$ cat src/rtl/tp2_vec_sweep_pkg.sv
// Shared types and constants for the exhaustive vector sweeper and its response MISR.
package tp2_pkg;

    typedef enum logic [1:0] {
        ST_IDLE = 2'd0,
        ST_RUN  = 2'd1,
        ST_DONE = 2'd2
    } state_t;

    localparam logic [15:0] MISR_POLY = 16'h1021;
    localparam logic [15:0] MISR_SEED = 16'hFFFF;
    localparam int          HOLD_W    = 8;

    // One MISR step: shift with x^16+x^12+x^5+1 feedback, then fold the response into the low bits.
    function automatic logic [15:0] misr_step(input logic [15:0] s, input logic [2:0] r);
        logic [15:0] t;
        t = {s[14:0], 1'b0} ^ (s[15] ? MISR_POLY : 16'h0000);
        t[2:0] = t[2:0] ^ r;
        return t;
    endfunction

endpackage

$ cat src/rtl/tp2_vec_sweep_if.sv
// Sweep control/status bundle: master drives start/pause/resp_i, slave returns vector and status.
interface tp2_vec_sweep_if #(parameter int N_IN = 5);
    logic            start;
    logic            pause;
    logic [N_IN-1:0] vec;
    logic            vec_valid;
    logic            busy;
    logic            done;
    logic [2:0]      resp_i;
    logic [15:0]     signature;

    modport master (
        output start, pause, resp_i,
        input  vec, vec_valid, busy, done, signature
    );

    modport slave (
        input  start, pause, resp_i,
        output vec, vec_valid, busy, done, signature
    );
endinterface

$ cat src/rtl/tp2_vec_sweep_misr.sv
// 16-bit MISR compressing the 3-bit UUT response; seed load has priority over update.
// Latency: signature reflects a response one clock after the enabled cycle.
// Backpressure: none; the caller gates en.
module tp2_misr
    import tp2_pkg::*;
(
    input  logic        clk,
    input  logic        rst,
    input  logic        seed_load,
    input  logic        en,
    input  logic [2:0]  resp,
    output logic [15:0] sig
);

    always_ff @(posedge clk) begin
        if (rst) begin
            sig <= 16'h0000;
        end else if (seed_load) begin
            sig <= MISR_SEED;
        end else if (en) begin
            sig <= misr_step(sig, resp);
        end
    end

endmodule

$ cat src/rtl/tp2_vec_sweep.sv
// Exhaustive input-vector sequencer: walks 0..2^N_IN-1, each vector held HOLD_CYC clocks (MISR under SWEEP_SIG_EN).
// Latency: vec_valid rises one clock after start; done rises one clock after the last vector's final hold cycle.
// Backpressure: pause (level) freezes vector, hold counter and signature; start is ignored while running.
module tp2_vec_sweep
    import tp2_pkg::*;
#(
    parameter int N_IN     = 5,
    parameter int HOLD_CYC = 1
) (
    input  logic           clk,
    input  logic           rst,
    tp2_vec_sweep_if.slave bus
);

    localparam logic [HOLD_W-1:0] HOLD_LAST = HOLD_W'(HOLD_CYC - 1);
    localparam logic [N_IN-1:0]   VEC_LAST  = '1;
    localparam logic [N_IN-1:0]   VEC_ONE   = 1;
    localparam logic [HOLD_W-1:0] HOLD_ONE  = 1;

    state_t            state;
    logic [N_IN-1:0]   vec_q;
    logic [HOLD_W-1:0] hold_cnt;
    logic              vec_valid_q;
    logic              busy_q;
    logic              done_q;

    logic start_acc;
    logic vec_last_hold;

    assign start_acc     = bus.start && (state != ST_RUN);
    assign vec_last_hold = (state == ST_RUN) && !bus.pause && (hold_cnt == HOLD_LAST);

    always_ff @(posedge clk) begin
        if (rst) begin
            state       <= ST_IDLE;
            vec_q       <= '0;
            hold_cnt    <= '0;
            vec_valid_q <= 1'b0;
            busy_q      <= 1'b0;
            done_q      <= 1'b0;
        end else begin
            case (state)
                ST_IDLE, ST_DONE: begin
                    if (bus.start) begin
                        state       <= ST_RUN;
                        vec_q       <= '0;
                        hold_cnt    <= '0;
                        vec_valid_q <= 1'b1;
                        busy_q      <= 1'b1;
                        done_q      <= 1'b0;
                    end
                end
                ST_RUN: begin
                    if (!bus.pause) begin
                        if (hold_cnt == HOLD_LAST) begin
                            hold_cnt <= '0;
                            // Last vector leaves vec at all-ones; no wrap back to 0.
                            if (vec_q == VEC_LAST) begin
                                state       <= ST_DONE;
                                vec_valid_q <= 1'b0;
                                busy_q      <= 1'b0;
                                done_q      <= 1'b1;
                            end else begin
                                vec_q <= vec_q + VEC_ONE;
                            end
                        end else begin
                            hold_cnt <= hold_cnt + HOLD_ONE;
                        end
                    end
                end
                default: begin
                    state       <= ST_IDLE;
                    vec_valid_q <= 1'b0;
                    busy_q      <= 1'b0;
                    done_q      <= 1'b0;
                end
            endcase
        end
    end

    assign bus.vec       = vec_q;
    assign bus.vec_valid = vec_valid_q;
    assign bus.busy      = busy_q;
    assign bus.done      = done_q;

`ifdef SWEEP_SIG_EN
    logic [15:0] sig;

    tp2_misr u_misr (
        .clk       (clk),
        .rst       (rst),
        .seed_load (start_acc),
        .en        (vec_last_hold),
        .resp      (bus.resp_i),
        .sig       (sig)
    );

    assign bus.signature = sig;
`else
    logic unused_sig_inputs;
    assign unused_sig_inputs = ^{bus.resp_i, start_acc, vec_last_hold};
    assign bus.signature     = 16'h0000;
`endif

endmodule

$ cat src/flat_wrapper.sv
// flat-port wrapper written by rule: the top's interface ports become plain ports
module tp2_vec_sweep_flat import tp2_pkg::*;
#(
    parameter int N_IN     = 5,
    parameter int HOLD_CYC = 1
)
  (clk, rst, bus_start, bus_pause, bus_resp_i, bus_vec, bus_vec_valid, bus_busy, bus_done, bus_signature);
  tp2_vec_sweep_if #(.N_IN(N_IN)) bus_i ();
  input  logic clk;
  input  logic rst;
  input wire logic [$bits(bus_i.start)-1:0] bus_start;
  input wire logic [$bits(bus_i.pause)-1:0] bus_pause;
  input wire logic [$bits(bus_i.resp_i)-1:0] bus_resp_i;
  output wire logic [$bits(bus_i.vec)-1:0] bus_vec;
  output wire logic [$bits(bus_i.vec_valid)-1:0] bus_vec_valid;
  output wire logic [$bits(bus_i.busy)-1:0] bus_busy;
  output wire logic [$bits(bus_i.done)-1:0] bus_done;
  output wire logic [$bits(bus_i.signature)-1:0] bus_signature;
  assign bus_i.start = bus_start;
  assign bus_i.pause = bus_pause;
  assign bus_i.resp_i = bus_resp_i;
  assign bus_vec = bus_i.vec;
  assign bus_vec_valid = bus_i.vec_valid;
  assign bus_busy = bus_i.busy;
  assign bus_done = bus_i.done;
  assign bus_signature = bus_i.signature;
  tp2_vec_sweep #(.N_IN(N_IN), .HOLD_CYC(HOLD_CYC)) u_core (.clk(clk), .rst(rst), .bus(bus_i));
endmodule
$ cat config.mk
export PLATFORM = ihp-sg13g2
export DESIGN_NAME = tp2_vec_sweep_flat
export DESIGN_NICKNAME = d
export VERILOG_FILES = /design/src/rtl/tp2_vec_sweep_pkg.sv /design/src/rtl/tp2_vec_sweep_if.sv /design/src/rtl/tp2_vec_sweep_misr.sv /design/src/rtl/tp2_vec_sweep.sv /design/src/flat_wrapper.sv
export SDC_FILE = /design/constraint.sdc
export NUM_CORES = 1
export LEC_CHECK = 0
export BUFFER_PORTS_ARGS = -buffer_cell sg13g2_buf_2
export CORE_MARGIN = 25
export CORE_UTILIZATION = 35
export CTS_CLUSTER_SIZE = 7
export DETAILED_ROUTE_END_ITERATION = 7
export GPL_TIMING_DRIVEN = 0
export SLEW_MARGIN = 20
export SYNTH_ARGS = -nofsm -noshare
export SYNTH_HDL_FRONTEND = slang
export SYNTH_SLANG_ARGS = --single-unit
$ cat constraint.sdc
create_clock -name clk -period 1.9 [get_ports clk]
set_clock_uncertainty 0.1 [all_clocks]
set_input_delay 0.38 -clock clk [delete_from_list [all_inputs] [get_ports clk]]
set_output_delay 0.38 -clock clk [all_outputs]
set_load 0.01 [all_outputs]
==> impl_metrics.tcl, run 1 <==
set metrics [dict create \
    status "finished clean" \
    post-layout-total-power_w 0.000617 \
    finalWorstPathRequiredPeriod_ns 1.51 \
    worst_ir_drop_vdd_mv 3.03 \
    cts_buffer_depth 2 \
    hold_slack_ns 0.230 \
    timing.rr.end "u_core.hold_cnt[7]$_SDFFE_PP0P_" \
    number_of_cells_on_the_worst_reg_to_reg_path 7 \
    drt.antenna.violating_nets 0 \
    cts_made_buffers 5 \
    synthesis.area_per_instance_um2 14.2 \
    clock_tree_from_tritoncts "done" \
    top_level_ports 31 \
    routed-wl-metal3_mm 1.60 \
    grt_max_degree 9 \
    post-route-util_pct 46.4 \
    yosys_warnings 1 \
    static-leakage-power_nw 149 \
    initial_core_utilization_pct 37.9 \
    grt_busiest_layer "Metal2" \
    first_global_vias 819 \
    layout_worst_path_cycle_share_pct 79.5 \
    cp-startpoint "u_core.state[0]$_SDFFE_PP0P_" \
    layout-drive-gt1-share_pct 11.4 \
    gp_congestion 0.551 \
    gr-total-overflow 0 \
    holdPathStages 2 \
    timing_worst_slew_pin_value_ns 0.331 \
    die_h_um 119 \
    start_kind "flop" \
    grt_antenna_before_repair 0 \
    wl_metal2_mm 1.60 \
    drv_slew 0 \
    grt_util_metal4_pct 0 \
    dieArea_um2 14200 \
    placeableCoreArea_um2 4410 \
    synth.top_cells.by_count "sg13g2_buf_1 (18), sg13g2_dfrbpq_1 (15), sg13g2_nor2_1 (12)" \
    vias 827 \
    postSynthRegisterBits 15 \
    place.port_buffers 11 \
    dr.pass1.iters 4 \
    timing.max_slew.rel_slack_pct 86.8 \
    num_tap_cells 0 \
    hpwl_mm 2.64 \
    synth.largest_area_cell "sg13g2_dfrbpq_1" \
    worst_setup_path_endpoint "u_core.hold_cnt[7]$_SDFFE_PP0P_" \
    postRouteWirelength_mm 3.27 \
    max_clock_freq_mhz 662 \
    hold_path.class "reg2reg" \
    std_cell_rows 17 \
    grt_setup_unrepaired "no" \
    pre_cts_slack_ns 0.418 \
    clk_root_buffer_cell "sg13g2_buf_2" \
    post_cts.repair.setup_buffers 0 \
    cellPowerDensity_nw_per_um2 301 \
    synthesis.instances 118 \
    drt-initial-drc-count 78 \
    drc 0 \
    critPathRequiredTime_ns 1.86 \
    worst_skew_pair.late_latency_ns 0.19 \
    wl_per_cell_um 19.7 \
    critPathCaptureType "flop" \
    metal4_length_um 60 \
    die_w_um 119 \
    cts-htree-levels 2 \
    critical_path.max_fanout 8 \
    cts.sink_count 15 \
    r2r_slack_ns 0.39 \
    hold_buffers 0 \
    max_fanout_violation_count 0 \
    wire_length_of_the_first_global_routing_pass_mm 5.13 \
    report.final.setup_viol 0 \
    area_delta_synth_final_pct 22.5 \
    synth_area_um2 1670 \
    groute.layer.metal3.usage_pct 5.69 \
    worst-endpoint-arrival_ns 1.47 \
    setup_cp_type "reg2reg" \
    postCtsResizedCells 0 \
    grtUsagemetal2_pct 8.14 \
    netlist.area_leader.share_pct 43.9 \
    ys.flop_type "sg13g2_dfrbpq_1" \
    max_cap_viol_count 0 \
    antennaDiodeCount 0 \
    finalSetupTns_ns 0 \
    yosysUniqueCellTypes 22 \
    grt_use_total_pct 3.39 \
    cts.reportedPaths.clkPinSlew_ns 0.05 \
    synth.top_cells.by_area "sg13g2_dfrbpq_1 (44%), sg13g2_buf_1 (7.8%), sg13g2_nor2_1 (5.2%)" \
    final_hold_viol_count 0 \
    vias_per_inst 4.98 \
    reg2reg_from "u_core.state[0]$_SDFFE_PP0P_" \
    yosys.cell_count.top_type "sg13g2_buf_1" \
    final_net_count 174 \
    layout_setup_ws_ns 0.389 \
    synth_seq_area_share_pct 43.9 \
]
==> cell type report <==
class | instances | area [um2]
Inverter | 5 | 27.2
Fill cell | 298 | 2360
Clock buffer | 5 | 45.4
Clock inverter | 1 | 5.44
Multi-Input combinational cell | 77 | 742
Buffer | 19 | 154
Tie cell | 31 | 225
Sequential cell | 15 | 735
Timing Repair Buffer | 13 | 114
==> how the worst min path moves through the flow <==
stage | slack (ns) | endpoint | startpoint
2_1_floorplan | 0.19 | u_core.hold_cnt[1]$_SDFFE_PP0P_ | u_core.hold_cnt[1]$_SDFFE_PP0P_
3_3_place_gp | 0.22 | u_core.bus.vec[4]$_SDFFE_PP0P_ | u_core.bus.vec[4]$_SDFFE_PP0P_
3_5_place_dp | 0.22 | u_core.bus.vec[4]$_SDFFE_PP0P_ | u_core.bus.vec[4]$_SDFFE_PP0P_
4_1_cts | 0.24 | u_core.bus.vec[4]$_SDFFE_PP0P_ | u_core.bus.vec[4]$_SDFFE_PP0P_
5_1_grt | 0.26 | u_core.bus.vec[4]$_SDFFE_PP0P_ | rst
6_report | 0.23 | u_core.bus.vec[4]$_SDFFE_PP0P_ | u_core.bus.vec[4]$_SDFFE_PP0P_
==> flip-flops by register name (all words and copies together) (netlist names) <==
name / count
u_core.bus.vec: 5
u_core.bus.done: 1
u_core.state: 1
u_core.hold_cnt: 8
==> cell families (layout without fill, tap and decap cells) <==
family / count (synthesis) / in the layout / synth area share, %
simple gates: 50 / 50 / 27.4
buf+inv: 24 / 43 / 10.8
compound gates: 21 / 21 / 11.7
flops: 15 / 15 / 43.9
xor+xnor: 6 / 6 / 5.21
other cells: 2 / 31 / 0.868
==> placed cells by master, fill, tap and decap left out <==
cell type,instances
sg13g2_buf_1,20
sg13g2_tielo,16
sg13g2_buf_2,16
sg13g2_dfrbpq_1,15
sg13g2_tiehi,15
sg13g2_nor2_1,12
sg13g2_o21ai_1,9
sg13g2_a21oi_1,9
sg13g2_nand2_1,8
sg13g2_nand3_1,7
sg13g2_inv_1,6
sg13g2_xor2_1,6
sg13g2_nor4_1,4
sg13g2_nand4_1,4
sg13g2_and2_1,4
sg13g2_nor3_1,4
sg13g2_a22oi_1,3
sg13g2_nand2b_2,2
sg13g2_nand3b_1,2
sg13g2_buf_8,1
sg13g2_nor2b_1,1
sg13g2_and4_1,1
sg13g2_and3_1,1
==> where the power goes <==
part	total, W	internal, W	switching (W)
Sequential	0.000431	0.000429	0.00000182
Combinational	0.0000596	0.0000201	0.0000395
Clock	0.000126	0.0000536	0.0000727
==> metal layers <==
metal	vias to the layer above	share of wire (%)
Metal1	470	-
Metal2	337	49
Metal3	18	49
Metal4	2	1.8
Metal5	-	0.092
==> worst max-delay path, stage by stage, from the launching register on <==
cell and delay (ns):
sg13g2_dfrbpq_1 0.22, sg13g2_buf_8 0.09, sg13g2_buf_1 0.15, sg13g2_nand2b_2 0.10, sg13g2_o21ai_1 0.30, sg13g2_nand4_1 0.21
sg13g2_xor2_1 0.14, sg13g2_nor2_1 0.07
==> metrics by stage <==
step                      cells  area, um2
final                       166       2050
after detailed placement    160       2000
after CTS                   166       2050
after floorplan             147       1880
after global routing        166       2050
after global placement      158       1980
(Power assumes the default switching activity.)
==> inputs of run 2 (changes only) <==
==> constraint.sdc (replaced) <==
create_clock -name clk -period 1.3 [get_ports clk]
set_clock_uncertainty 0.1 [all_clocks]
set_input_delay 0.26 -clock clk [delete_from_list [all_inputs] [get_ports clk]]
set_output_delay 0.26 -clock clk [all_outputs]
set_load 0.01 [all_outputs]
==> run 2 against run 1 <==
Clock power increased by 45%. Non-clock buffer count increased by 8. Worst hold slack got worse by 0.075 ns. Clock-buffer cell count stayed put. Via count unchanged. Sequential power increased by 46%. Combinational power grew 78%.
==> impl_metrics.tcl, run 2 (synthesis results as in run 1) <==
set metrics [dict create \
    layout_setup_ws_ns 0.106 \
    vias_per_inst 4.75 \
    cts_made_buffers 5 \
    clk_root_buffer_cell "sg13g2_buf_2" \
    timing_worst_slew_pin_value_ns 0.197 \
    largest_register_ff_count 8 \
    final_net_count 182 \
    worst_ir_drop_vdd_mv 3.14 \
    max_clock_freq_mhz 838 \
    cts.sink_count 15 \
    drt.antenna.violating_nets 0 \
    place.detailed.instances 160 \
    cts.reportedPaths.clkPinSlew_ns 0.05 \
    worst_skew_pair.late_latency_ns 0.18 \
    wire_length_of_the_first_global_routing_pass_mm 5.18 \
    cts_buffer_depth 2 \
    initial_core_utilization_pct 37.9 \
    layout.cells.most_common_list "sg13g2_buf_1 (26), sg13g2_buf_2 (17), sg13g2_tielo (16), sg13g2_tiehi (15), sg13g2_dfrbpq_1 (14)" \
    clock_tree_from_tritoncts "done" \
    postRouteWirelength_mm 3.37 \
    antennaDiodeCount 0 \
    dr.pass1.iters 4 \
    timing.max_slew.rel_slack_pct 92.1 \
    finish.cell_count_without_fillers 174 \
    gp_congestion 0.551 \
    setup_cp_type "reg2reg" \
    placeableCoreArea_um2 4410 \
    start_kind "flop" \
    largest_register "u_core.hold_cnt" \
    top_level_ports 31 \
    cts-htree-levels 2 \
    design_area_um2 2150 \
    max_cap_viol_count 0 \
    critical_path.slowest_cell "sg13g2_nor4_1" \
    critPathCaptureType "flop" \
    place.port_buffers 11 \
    drt-initial-drc-count 59 \
    detailed_place.area_um2 2000 \
    static-leakage-power_nw 145 \
    report.final.setup_viol 0 \
    die_h_um 119 \
    gr-total-overflow 0 \
    grt_max_degree 9 \
    grt_setup_unrepaired "yes" \
    final_hold_viol_count 0 \
    drv_slew 0 \
    pre_cts_slack_ns -0.182 \
    critPathRequiredTime_ns 1.27 \
    max_fanout_violation_count 0 \
    hold_buffers 0 \
    fillCellCount 293 \
    worst-endpoint-arrival_ns 1.16 \
    crit_chain "nor4_1 > nand3b_1 > nand2_1 > nand3_1 > nor2b_1" \
    slowest_delay_ns 0.22 \
    grt_use_total_pct 3.40 \
    grt_antenna_before_repair 0 \
    first_global_vias 832 \
    finalWorstPathRequiredPeriod_ns 1.19 \
    layout_commonest_cell "sg13g2_buf_1" \
    wl_per_cell_um 19.4 \
    hpwl_mm 2.64 \
    cellPowerDensity_nw_per_um2 427 \
    vias 827 \
    area_delta_synth_final_pct 28.6 \
    layout_worst_path_cycle_share_pct 91.8 \
    die_w_um 119 \
    dieArea_um2 14200 \
    num_tap_cells 0 \
    hold_slack_ns 0.156 \
    critical_path.max_fanout 4 \
    status "finished clean" \
    std_cell_rows 17 \
    critical_path.top_delay_family "simple AND/OR/NAND/NOR gates" \
    layout-drive-gt1-share_pct 13.2 \
    hold_path.class "in2reg" \
    critical_path_buf_inv_count 0 \
    drc 0 \
]
run 2: cell count changes in the layout (fill, tap and decap cells not counted), sizes merged:
cell,previous run,this run
buf,37,45
run 2: what timing repair did:
item / in CTS / in global routing
setup buffers: 3 / 5
pin swaps: 1 / 4
gates resized for setup: 3 / 3
setup endpoints to repair: 11 / 7
endpoints found under the hold margin: 0 / 0
run 2: area by class of cell:
class	count	area [um2]	area share (%)
clock buffer	5	45.4	2.11
sequential	15	737	34.2
timing repair buffer	21	212	9.87
tie	31	225	10.5
multi-input combinational	77	746	34.7
inverter	5	27.2	1.26
buffer	19	154	7.17
clock inverter	1	5.44	0.253
run 2: power by group:
| group | switching [W] | internal, W |
|---|---|---|
| clock network | 0.000104 | 0.0000783 |
| logic | 0.0000617 | 0.0000441 |
| registers | 0.00000246 | 0.000628 |
| total | 0.000169 | 0.000751 |
run 2: stage by stage:
step	total power (W)	TNS, ns	util [%]
2_1_floorplan	0.000698	0	-
3_3_place_gp	0.000718	0	45.0
3_5_place_dp	0.000721	-0.966	45.3
4_1_cts	0.000909	0	47.1
5_1_grt	0.000963	-0.0200	48.8
6_report	0.000919	0	48.8
run 2: final timing paths:
kind                                   start                              to  slack [ns]  depth (start not counted)
min reg2reg   u_core.bus.vec[4]$_SDFFE_PP0P_  u_core.bus.vec[4]$_SDFFE_PP0P_        0.23                          2
min                                      rst  u_core.bus.vec[4]$_SDFFE_PP0P_        0.16                          2
max reg2reg  u_core.hold_cnt[3]$_SDFFE_PP0P_  u_core.bus.vec[3]$_SDFFE_PP0P_        0.11                          5
max          u_core.hold_cnt[3]$_SDFFE_PP0P_  u_core.bus.vec[3]$_SDFFE_PP0P_        0.11                          5
run 2: routing by layer:
metal | vias up | global-route usage, % | wire [um]
Metal3 | 11 | 5.74 | 1600
Metal4 | 0 | 0 | 52
Metal5 | - | 0 | 0
Metal1 | 483 | - | -
Metal2 | 333 | 8.14 | 1720
==> inputs of run 3 (changes only) <==
--- a/config.mk
+++ b/config.mk
@@ -5,12 +5,14 @@
 export SDC_FILE = /design/constraint.sdc
 export NUM_CORES = 1
 export LEC_CHECK = 0
+export ABC_CLOCK_PERIOD_IN_PS = 1300
 export BUFFER_PORTS_ARGS = -buffer_cell sg13g2_buf_2
 export CORE_MARGIN = 25
 export CORE_UTILIZATION = 35
 export CTS_CLUSTER_SIZE = 7
 export DETAILED_ROUTE_END_ITERATION = 7
 export GPL_TIMING_DRIVEN = 0
+export PLACE_DENSITY = 0.63
 export SLEW_MARGIN = 20
 export SYNTH_ARGS = -nofsm -noshare
 export SYNTH_HDL_FRONTEND = slang
==> run 3 against run 2 <==
Cell area fell by 1.6%. Fmax fell by 0.62%. Sequential cell count did not move. Final cell count fell by 1.1%. First-iteration DRC count rose by 53%. Clock power barely moved. Via count rose by 0.97%. Register-to-register slack barely moved.
==> impl_metrics.tcl, run 3 (synthesis results as in run 1) <==
set metrics [dict create \
    status "finished clean" \
    layout_worst_path_cycle_share_pct 92.4 \
    postRouteWirelength_mm 3.26 \
    finalWorstPathRequiredPeriod_ns 1.20 \
    gp_congestion 0.536 \
    max_clock_freq_mhz 833 \
    clk_root_buffer_cell "sg13g2_buf_2" \
    metal4_length_um 46 \
    setup_cp_type "reg2reg" \
    largest_register_ff_count 8 \
    end_of_the_worst_hold_path "u_core.bus.vec[0]$_SDFFE_PP0P_" \
    switching_power_w 0.000163 \
    worst_skew_pair.late_latency_ns 0.18 \
    grt_setup_unrepaired "no" \
    clock_tree_from_tritoncts "done" \
    drt.antenna.violating_nets 0 \
    area_delta_synth_final_pct 26.6 \
    gr-total-overflow 0 \
    highest_layer "Metal4" \
    largest_register "u_core.hold_cnt" \
    hpwl_mm 2.53 \
    vias 835 \
    reg2reg_from "u_core.state[0]$_SDFFE_PP0P_" \
    static-leakage-power_nw 147 \
    slowest_delay_ns 0.20 \
    p_seq_share_pct 69.6 \
    fillCellCount 289 \
    die_h_um 119 \
    dr.pass1.iters 4 \
    layout.cells.most_common_list "sg13g2_buf_1 (24), sg13g2_buf_2 (17), sg13g2_tielo (16), sg13g2_tiehi (15), sg13g2_dfrbpq_1 (14)" \
    grt_antenna_before_repair 0 \
    power_report.internal_total_w 0.000742 \
    num_tap_cells 0 \
    start_kind "flop" \
    post-route-util_pct 48.0 \
    timing.rr.end "u_core.hold_cnt[7]$_SDFFE_PP0P_" \
    cts.reportedPaths.clkPinSlew_ns 0.05 \
    layout-drive-gt1-share_pct 14.0 \
    critical_path_buf_inv_count 3 \
    final_net_count 180 \
    place.port_buffers 11 \
    report.final.setup_viol 0 \
    grt_use_total_pct 3.32 \
    pre_cts_slack_ns -0.125 \
    layout_setup_ws_ns 0.0990 \
    r2r_slack_ns 0.1 \
    post-layout-total-power_w 0.000906 \
    max_cap_viol_count 0 \
    cts-htree-levels 2 \
    critical_path.slowest_cell "sg13g2_dfrbpq_2" \
    initial_core_utilization_pct 37.9 \
    layout_commonest_cell "sg13g2_buf_1" \
    critPathRequiredTime_ns 1.26 \
    critical_path.top_delay_family "buffers and inverters" \
    wl_per_cell_um 19.0 \
    hold_buffers 0 \
    place.detailed.instances 160 \
    cts_buffer_depth 2 \
    max_fanout_violation_count 0 \
    drv_slew 0 \
    hold_path.class "in2reg" \
    first_global_vias 826 \
    number_of_cells_on_the_worst_reg_to_reg_path 8 \
    worst-endpoint-arrival_ns 1.16 \
    holdPathStages 2 \
    critPathCaptureType "flop" \
    timing.max_slew.rel_slack_pct 92.2 \
    cellPowerDensity_nw_per_um2 428 \
    wl_metal2_mm 1.70 \
    wire_length_of_the_first_global_routing_pass_mm 4.94 \
    routed-wl-metal3_mm 1.51 \
    antennaDiodeCount 0 \
    drc 0 \
    top_level_ports 31 \
    power.switching_fraction_pct 18.0 \
    finish.cell_count_without_fillers 172 \
    clock_power_share_pct 19.8 \
    std_cell_rows 17 \
    cts.sink_count 15 \
    vias_per_inst 4.85 \
    final_hold_viol_count 0 \
    power.combinational.fraction_pct 10.5 \
    drt-initial-drc-count 90 \
    worst_ir_drop_vdd_mv 1.81 \
    crit_chain "buf_8 > buf_4 > nand2b_2 > o21ai_1 > buf_2 > nand4_1 > xor2_1 > nor2_1" \
    cts_made_buffers 5 \
    critical_path.max_fanout 8 \
    die_w_um 119 \
    placeableCoreArea_um2 4410 \
    grt_max_degree 9 \
    timing_worst_slew_pin_value_ns 0.195 \
    worstHoldStart "rst" \
    dieArea_um2 14200 \
]
## run 3: cell count changes in the layout (fill, tap and decap cells not counted), sizes merged
cell | previous run | this run
buf | 45 | 43
## run 3: metrics by stage
step	instance area (um2)	setup TNS [ns]	hold WS, ns
6_report	2120	0	0.158
3_3_place_gp	1980	0	0.215
2_1_floorplan	1880	0	0.191
3_5_place_dp	2000	-0.510	0.220
5_1_grt	2120	0	0.142
4_1_cts	2070	0	0.151
## run 3: power by group through the flow
stage | registers, W | logic (W) | clock network, W
2_1_floorplan | 0.000642 | 0.0000565 | 0
3_3_place_gp | 0.000641 | 0.0000777 | 0
3_5_place_dp | 0.000639 | 0.0000815 | 0
4_1_cts | 0.000630 | 0.0000858 | 0.000187
5_1_grt | 0.000630 | 0.000108 | 0.000210
6_report | 0.000631 | 0.0000954 | 0.000180
## run 3: layout make-up
class                   instances  area [um2]  area share [%]
multi-input cells              77         757            35.7
flip-flops and latches         15         737            34.8
plain buffers                  19         154            7.28
tie cells                      31         225            10.6
repair buffers                 19         167            7.88
inverters                       5        27.2            1.29
clock inverters                 1        5.44           0.257
clock buffers                   5        45.4            2.14
## run 3: worst max path at each step
| stage | end | startpoint | cells after the start | slack (ns) |
|---|---|---|---|---|
| 2_1_floorplan | u_core.hold_cnt[4]$_SDFFE_PP0P_ | u_core.state[0]$_SDFFE_PP0P_ | 6 | 0.16 |
| 3_3_place_gp | u_core.hold_cnt[7]$_SDFFE_PP0P_ | u_core.bus.done$_SDFFE_PP0P_ | 5 | 0.05 |
| 3_5_place_dp | u_core.hold_cnt[7]$_SDFFE_PP0P_ | u_core.state[0]$_SDFFE_PP0P_ | 7 | -0.12 |
| 4_1_cts | u_core.hold_cnt[7]$_SDFFE_PP0P_ | u_core.state[0]$_SDFFE_PP0P_ | 8 | 0.03 |
| 5_1_grt | u_core.hold_cnt[7]$_SDFFE_PP0P_ | u_core.state[0]$_SDFFE_PP0P_ | 8 | 0.008 |
| 6_report | u_core.hold_cnt[7]$_SDFFE_PP0P_ | u_core.state[0]$_SDFFE_PP0P_ | 8 | 0.1 |
## run 3: layer usage
| metal | GRT usage [%] | vias to the layer above |
|---|---|---|
| Metal5 | 0 | - |
| Metal4 | 0 | 0 |
| Metal3 | 5.46 | 7 |
| Metal2 | 8.11 | 350 |
| Metal1 | - | 478 |
## run 3: timing repair
action                                  in CTS  in global routing
gates resized for setup                      2                  3
setup buffers                                2                  4
endpoints found under the setup margin      10                 10
cloned                                       0                  0
pin swaps                                    1                  2
